--- config.mk ---
export PLATFORM = ihp-sg13g2
export DESIGN_NAME = bit_stream_source_flat
export DESIGN_NICKNAME = d
export VERILOG_FILES = /design/src/rtl/bit_stream_source_pkg.sv /design/src/rtl/bit_stream_source_if.sv /design/src/rtl/bit_stream_source.sv /design/src/flat_wrapper.sv
export SDC_FILE = /design/constraint.sdc
export NUM_CORES = 1
export LEC_CHECK = 0
export ABC_AREA = 1
export BUFFER_PORTS_ARGS = -buffer_cell sg13g2_buf_2
export CAP_MARGIN = 5
export CELL_PAD_IN_SITES_DETAIL_PLACEMENT = 0
export CELL_PAD_IN_SITES_GLOBAL_PLACEMENT = 1
export CORE_AREA = 22 22 85 88
export DETAILED_ROUTE_END_ITERATION = 6
export DIE_AREA = 0 0 107 110
export PLACE_DENSITY = 0.92
export SLEW_MARGIN = 5
export SYNTH_ARGS = -nofsm -noshare
export SYNTH_HDL_FRONTEND = slang
export SYNTH_SLANG_ARGS = --single-unit
--- constraint.sdc ---
create_clock -name clk -period 2.2 [get_ports clk]
set_clock_uncertainty 0.2 [all_clocks]
set_input_delay 0 -clock clk [delete_from_list [all_inputs] [get_ports clk]]
set_output_delay 0 -clock clk [all_outputs]
set_load 0.02 [all_outputs]
--- src/rtl/bit_stream_source_pkg.sv ---
// Shared definitions for the bit-reversal datapath: ASCII codes, run states
// and the position-to-bit-index mapping used by source, core and sink.
package bitrev_pkg;
  localparam logic [7:0] ASCII_ZERO = 8'h30;
  localparam logic [7:0] ASCII_ONE  = 8'h31;

  typedef enum logic [0:0] {IDLE, STREAM} state_t;

  // pos counts transfers within a word; msb selects which end it counts from
  function automatic int bit_sel_idx(input int pos, input logic msb, input int width);
    return msb ? (width - 1 - pos) : pos;
  endfunction
endpackage

--- src/rtl/bit_stream_source_if.sv ---
// Valid/ready character stream carrying one bit of the word per transfer.
interface bit_stream_source_if #(parameter int WIDTH = 8);
  localparam int IDX_W = (WIDTH > 1) ? $clog2(WIDTH) : 1;

  logic             out_valid;
  logic             out_ready;
  logic [7:0]       out_char;
  logic             out_bit;
  logic [IDX_W-1:0] out_idx;
  logic             out_last;

  modport master (output out_valid, out_char, out_bit, out_idx, out_last, input out_ready);
  modport slave  (input out_valid, out_char, out_bit, out_idx, out_last, output out_ready);
endinterface

--- src/rtl/bit_stream_source.sv ---
// Streams a held WIDTH-bit word one ASCII '0'/'1' per transfer, LSB- or
// MSB-first, single-shot or wrapping until stopped.
module bit_stream_source
  import bitrev_pkg::*;
#(
  parameter int WIDTH = 8
) (
  input  logic             clk,
  input  logic             reset,
  input  logic             load,
  input  logic [WIDTH-1:0] load_word,
  input  logic             start,
  input  logic             msb_first,
  input  logic             continuous,
  input  logic             stop,
  bit_stream_source_if.master sif,
  output logic             busy,
  output logic             done
);
  localparam int IDX_W = (WIDTH > 1) ? $clog2(WIDTH) : 1;
  localparam logic [IDX_W-1:0] LAST_POS = IDX_W'(WIDTH - 1);

  state_t           state;
  logic [WIDTH-1:0] word_q;
  logic [IDX_W-1:0] pos;
  logic [IDX_W-1:0] idx;
  logic             msb_q;
  logic             cont_q;
  logic             stop_pending;
  logic             xfer;
  logic             at_last;

  // Presented bit is a pure function of registers, so it holds through stalls
  assign idx     = IDX_W'(bit_sel_idx(int'(pos), msb_q, WIDTH));
  assign at_last = (pos == LAST_POS);
  assign xfer    = sif.out_valid & sif.out_ready;

  assign sif.out_valid = (state == STREAM);
  assign sif.out_bit   = word_q[idx];
  assign sif.out_char  = word_q[idx] ? ASCII_ONE : ASCII_ZERO;
  assign sif.out_idx   = idx;
  assign sif.out_last  = at_last;
  assign busy          = (state == STREAM);

  always_ff @(posedge clk or negedge reset) begin
    if (!reset) begin
      state        <= IDLE;
      word_q       <= '0;
      pos          <= '0;
      msb_q        <= 1'b0;
      cont_q       <= 1'b0;
      stop_pending <= 1'b0;
      done         <= 1'b0;
    end else begin
      done <= 1'b0;
      case (state)
        IDLE: begin
          if (load) word_q <= load_word;
          if (start) begin
            msb_q        <= msb_first;
            cont_q       <= continuous;
            pos          <= '0;
            stop_pending <= 1'b0;
            state        <= STREAM;
          end
        end
        STREAM: begin
          if (stop) stop_pending <= 1'b1;
          if (xfer) begin
            if (!at_last) begin
              pos <= pos + 1'b1;
            end else if (cont_q && !(stop_pending || stop)) begin
              pos <= '0;
            end else begin
              pos          <= '0;
              stop_pending <= 1'b0;
              done         <= 1'b1;
              state        <= IDLE;
            end
          end
        end
        default: state <= IDLE;
      endcase
    end
  end
endmodule

--- src/flat_wrapper.sv ---
// flat-port wrapper written by rule: the top's interface ports become plain ports
module bit_stream_source_flat import bitrev_pkg::*;
#(
  parameter int WIDTH = 8
)
  (clk, reset, load, load_word, start, msb_first, continuous, stop, busy, done, sif_out_valid, sif_out_char, sif_out_bit, sif_out_idx, sif_out_last, sif_out_ready);
  bit_stream_source_if #(.WIDTH(WIDTH)) sif_i ();
  input  logic clk;
  input  logic reset;
  input  logic load;
  input  logic [WIDTH-1:0] load_word;
  input  logic start;
  input  logic msb_first;
  input  logic continuous;
  input  logic stop;
  output logic busy;
  output logic done;
  output wire logic [$bits(sif_i.out_valid)-1:0] sif_out_valid;
  output wire logic [$bits(sif_i.out_char)-1:0] sif_out_char;
  output wire logic [$bits(sif_i.out_bit)-1:0] sif_out_bit;
  output wire logic [$bits(sif_i.out_idx)-1:0] sif_out_idx;
  output wire logic [$bits(sif_i.out_last)-1:0] sif_out_last;
  input wire logic [$bits(sif_i.out_ready)-1:0] sif_out_ready;
  assign sif_out_valid = sif_i.out_valid;
  assign sif_out_char = sif_i.out_char;
  assign sif_out_bit = sif_i.out_bit;
  assign sif_out_idx = sif_i.out_idx;
  assign sif_out_last = sif_i.out_last;
  assign sif_i.out_ready = sif_out_ready;
  bit_stream_source #(.WIDTH(WIDTH)) u_core (.clk(clk), .reset(reset), .load(load), .load_word(load_word), .start(start), .msb_first(msb_first), .continuous(continuous), .stop(stop), .sif(sif_i), .busy(busy), .done(done));
endmodule
==> impl_metrics.ini, run 1 <==
[clock_tree]
clk_pin_slew_ns = 0.05
cts_setup_buffers = 0
ctsRootBufferMaster = buf_2
clockBufferDepth = 2
numCtsBuffers = 5
clock-sinks = 16
insertion_delay_ns = 0.18
cts_tree = done
htreeDepth = 2
cts-resized-gates = 0

[layout]
mostFrequentLayoutCells = buf_2, dlygate4sd3_1, dfrbpq_1
final_common_cell = buf_2
fin_area_sq_um = 2100
syn2layout_area_growth_pct = 40.0
diodes = 0
final.fill_count = 237
drive_above_1_share = 0.209
nNetsFinal = 166

[global_routing]
overflow = 0
grt_pass1_wl_um = 4910
grt_max_degree = 9
grt_usage = 0.0400
grt_pass1_vias = 800
antenna_found_initial = 0

[drt]
wl_per_cell_um = 21.2
viasPerCell = 4.93
drtAntennaViolNets = 0
vias = 730
drt-total-wl_um = 3140
drt_iter0_drc = 23
drc_errors = 0
firstDrtPassIters = 4

[setup_path]
crit_arrival_ns = 1.48
r2r_setup_slack_ns = 0.59
rr_worst_depth = 5
path_class = primary input to flip-flop
r2r_end = u_core.msb_q
crit_start = start
cp-end-kind = flip-flop
required_ns = 2.06
r2r_start = u_core.busy
cp_max_fo = 4
crit_path_end = u_core.msb_q
start_kind = primary input

[placed_design]
dpl.hpwl_um = 2490
gp_congestion = 0.508
port_buffers = 24
place_area_sq_um = 1700

[power_and_ir_drop]
ir_drop_v = 0.00678
power.leakage_nw = 135
power.density_nw_per_um2 = 635

[sta]
period_minus_slack_ns = 1.63
max_freq_mhz = 615
rsz0062_at_grt = false
setup_tns_ns = 0
min_period_over_period = 0.740
worstMarginPinSlew_ns = 0.187
hold_violations = 0
finalSetupViolCount = 0
max_slew_margin = 0.925
drv_fanout = 0
whs_ns = 0.0873
slew_viol_final = 0

[synthesis]
ys_ff_latch = 16
ys_seq_area_frac = 0.522
yosysWarnings = 1
netlist-cell-type-count = 18
postSynthAreaPerCell_sq_um = 15.2
syn-instance-count = 99
syn-cell-area_sq_um = 1500

[die]
start_util = 0.372
die_w_um = 107
tap_cells = 0
die_h_um = 110
io_pins = 32
core_area_sq_um = 4040
die_area_sq_um = 11800
row_count = 17

[run]
max-cap-violations = 0

[worst_hold_path]
worstHoldPathType = primary input to flip-flop

[status]
status = finished clean
==> area by class of cell <==
cell class,count,area [sq um],share of cell area
flip-flops and latches,16,784,0.373
clock buffers,5,45.4,0.0216
repair buffers,49,599,0.285
multi-input cells,57,548,0.261
tie cells,7,50.8,0.0242
inverters,14,76.2,0.0362
==> repair_timing <==
action / 4_1_cts / 5_1_grt
hold endpoints to repair: 19 / 0
hold buffers: 22 / 0
setup endpoints to repair: 0 / 0
==> cell usage after synthesis <==
cell type,instances,share of area
nand3_1,7,0.042
nor2_1,9,0.043
tielo,1,0.0048
nand4_1,1,0.0072
nand3b_1,1,0.0085
nor2b_1,1,0.0060
nand2b_1,4,0.024
nand2_2,2,0.014
buf_4,1,0.0097
dfrbpq_1,16,0.52
buf_1,9,0.043
tiehi,1,0.0048
nand2_1,13,0.063
a21oi_1,7,0.042
mux2_1,5,0.060
inv_1,14,0.051
xor2_1,3,0.029
o21ai_1,4,0.024
==> metal layers <==
layer   wire length (um)  part of all wire  track usage
Metal2              1670              0.53       0.0956
Metal3              1440              0.46       0.0672
Metal4                30            0.0096            0
Metal5                 0                 0            0
==> logic make-up (layout without fill, tap and decap cells) <==
logic type,after synthesis,after routing,synth area share
multiplexers,5,5,0.0604
flip-flops,16,16,0.522
other,2,7,0.00966
AND/OR/NAND/NOR,38,38,0.209
buffers and inverters,24,68,0.104
XOR/XNOR,3,3,0.0290
AO/OA/AOI/OAI,11,11,0.0664
==> per-stage QoR <==
| step | total power, mW | instances | utilization | worst slack (ns) |
|---|---|---|---|---|
| 6_report | 1.34 | 148 | 0.520 | 0.573 |
| 5_1_grt | 1.43 | 148 | 0.520 | 0.507 |
| 4_1_cts | 1.35 | 148 | 0.520 | 0.592 |
| 3_5_place_dp | 1.15 | 121 | 0.420 | 1.11 |
| 3_3_place_gp | 1.14 | 121 | 0.420 | 1.17 |
| 2_1_floorplan | 0.979 | 104 | - | 1.02 |
==> worst max-delay path, stage by stage <==
cell	delay [ns]
dlygate4sd3_1	0.35
buf_2	0.07
inv_1	0.04
nor2_1	0.15
nand2_1	0.07
dlygate4sd3_1	0.39
o21ai_1	0.04
dlygate4sd3_1	0.38
==> where the power goes <==
| part | switching, mW | total, mW | internal [mW] |
|---|---|---|---|
| Sequential | 0.0523 | 0.615 | 0.563 |
| Clock | 0.0585 | 0.103 | 0.0448 |
| Combinational | 0.313 | 0.617 | 0.304 |
| Total | 0.423 | 1.34 | 0.912 |
==> worst min path at each step <==
| stage | startpoint | end | slack [ns] | depth (start not counted) |
|---|---|---|---|---|
| 2_1_floorplan | reset | u_core.busy | -0.10 | 0 |
| 5_1_grt | load | u_core.word_q[6] | 0.11 | 4 |
| 6_report | load | u_core.word_q[6] | 0.09 | 4 |
| 4_1_cts | load | u_core.word_q[6] | 0.08 | 4 |
| 3_3_place_gp | msb_first | u_core.msb_q | -0.03 | 3 |
| 3_5_place_dp | msb_first | u_core.msb_q | -0.03 | 3 |
==> flip-flops by register name (all words and copies together), names as in the netlist <==
| register | cells |
|---|---|
| u_core.msb_q | 1 |
| u_core.stop_pending | 1 |
| u_core.done | 1 |
| u_core.word_q | 8 |
| u_core.pos | 3 |
| u_core.cont_q | 1 |
| u_core.busy | 1 |
(Power assumes the default switching activity.)
==> run 2, diff against run 1 <==
- ABC_AREA: 1 -> 0
- CORE_AREA: 22 22 85 88 -> 22 22 91 94
- DIE_AREA: 0 0 107 110 -> 0 0 113 116
- PLACE_DENSITY: 0.92 -> 0.87
- clock period: 2.2 -> 1.4 ns (I/O delays scaled with it)
==> run 2 against run 1 <==
Clock-buffer cell count unchanged. Routed wire length increased by 4.7%. Register-to-register slack got worse by 0.45 ns. Final area increased by 2.3%. Synthesized cell count decreased by 7.1%. Non-clock buffer count decreased by 2. Die area increased by 11%.
==> impl_metrics.ini, run 2 <==
[synthesis]
synth-main-ff-cell = dfrbpq_1
yosysTopAreaCellShare = 0.458
syn-instance-count = 92
ys_ff_latch = 16
yosysWarnings = 1
yosysMostFrequentCell = dfrbpq_1
syn-cell-area_sq_um = 1710
postSynthAreaPerCell_sq_um = 18.6
yosysTopAreaCell = dfrbpq_1
yosys-top-cells-count = dfrbpq_1, mux2_1, buf_1
ys_seq_area_frac = 0.458
synth_area_leaders = dfrbpq_1, mux2_1, mux2_2, buf_1, o21ai_1
netlist-cell-type-count = 24

[layout]
syn2layout_area_growth_pct = 25.8
final_cells = 135
mostFrequentLayoutCells = buf_2, dlygate4sd3_1, dfrbpq_1
final_core_util = 0.461
fin_area_sq_um = 2150
drive_above_1_share = 0.289
regMostFlops = u_core.word_q
diodes = 0
nNetsFinal = 153
largest_reg_flops = 8
final_common_cell = buf_2
reg_top3 = u_core.word_q x8, u_core.pos x3

[sta]
max_slew_margin = 0.914
slew_viol_final = 0
period_minus_slack_ns = 1.29
min_period_over_period = 0.923
worstMarginPinSlew_ns = 0.217
worst_slack_ns = 0.108
hold_violations = 0
setup_tns_ns = 0
max_freq_mhz = 774
whs_ns = 0.0963
finalSetupViolCount = 0
drv_fanout = 0
rsz0062_at_grt = false

[global_routing]
antenna_found_initial = 0
grt_usage = 0.0378
grt_max_degree = 9
overflow = 0
grt_pass1_vias = 843
grt_pass1_wl_um = 5210

[clock_tree]
clockBufferDepth = 2
clock-sinks = 16
cts_setup_buffers = 0
clk_pin_slew_ns = 0.05
numCtsBuffers = 5
insertion_delay_ns = 0.19
htreeDepth = 2
ctsRootBufferMaster = buf_2
cts_tree = done

[setup_path]
crit_start = start
r2r_start = u_core.busy
r2r_setup_slack_ns = 0.14
r2r_end = u_core.cont_q
crit_path_end = u_core.cont_q
rr_worst_depth = 3
path_class = primary input to flip-flop
cp-end-kind = flip-flop
crit_arrival_ns = 1.17
required_ns = 1.28
start_kind = primary input
cp_max_fo = 3

[placed_design]
place_area_sq_um = 1840
port_buffers = 24
place_ws_ns = 0.286
gp_congestion = 0.517
dp_cells = 114
dpl.hpwl_um = 2560

[drt]
drt_iter0_drc = 43
drc_errors = 0
firstDrtPassIters = 4
drtAntennaViolNets = 0
wl_per_cell_um = 24.3
vias = 739
viasPerCell = 5.47
drt-total-wl_um = 3280

[die]
tap_cells = 0
row_count = 18
die_h_um = 116
die_w_um = 113
io_pins = 32
core_area_sq_um = 4670
die_area_sq_um = 13100
start_util = 0.366

[power_and_ir_drop]
ir_drop_v = 0.00417
power.leakage_nw = 171
finalPower_mw = 2.07
power.density_nw_per_um2 = 961

[status]
status = finished clean

[worst_hold_path]
hold_start = u_core.cont_q
worstHoldPathType = flip-flop to flip-flop

[run]
max-cap-violations = 0
==> run 2: cell count changes in the layout (fill, tap and decap cells not counted), sizes merged, moves of 6 or more <==
cell / before / now
inv: 14 / 4
dlygate4sd3: 22 / 16
mux2: 5 / 19
nand2: 15 / 5
nand3: 7 / 1
==> run 2: how the worst min path moves through the flow <==
| stage | endpoint | slack, ns | cells past startpoint |
|---|---|---|---|
| 2_1_floorplan | u_core.busy | -0.10 | 0 |
| 4_1_cts | u_core.word_q[3] | 0.1 | 4 |
| 5_1_grt | u_core.word_q[3] | 0.11 | 4 |
| 3_5_place_dp | u_core.msb_q | -0.03 | 3 |
| 6_report | u_core.done | 0.1 | 1 |
| 3_3_place_gp | u_core.msb_q | -0.04 | 3 |
==> run 2: power breakdown <==
part           switching, mW  internal [mW]  total [mW]
Clock                 0.0973         0.0705       0.168
Sequential             0.148          0.896        1.04
Combinational          0.381          0.474       0.856
==> run 2: routing by layer <==
metal	track usage	routed length (um)
Metal5	0	0
Metal4	0	114
Metal2	0.0915	1690
Metal3	0.0626	1480
==> run 2: cells by family after synthesis <==
| family | after synthesis | synth area share |
|---|---|---|
| XOR/XNOR | 4 | 0.0339 |
| AO/OA/AOI/OAI | 17 | 0.101 |
| buffers and inverters | 18 | 0.113 |
| multiplexers | 19 | 0.208 |
| other | 2 | 0.00848 |
| AND/OR/NAND/NOR | 16 | 0.0774 |
| flip-flops | 16 | 0.458 |
==> run 2: area by class of cell <==
| class | instances | area [sq um] |
|---|---|---|
| multi-input combinational | 56 | 719 |
| fill | 283 | 2520 |
| sequential | 16 | 786 |
| inverter | 4 | 21.8 |
| clock buffer | 5 | 45.4 |
| tie | 7 | 50.8 |
| timing repair buffer | 47 | 530 |
==> run 2: what timing repair did <==
item	in CTS	in global routing
setup endpoints to repair	0	2
hold endpoints to repair	19	0
hold buffers	16	0
resized for setup	0	1
==> run 2: worst max-delay path: stages <==
cell	delay, ns
dlygate4sd3_1	0.34
buf_2	0.08
nor2b_1	0.18
mux2_1	0.20
dlygate4sd3_1	0.37
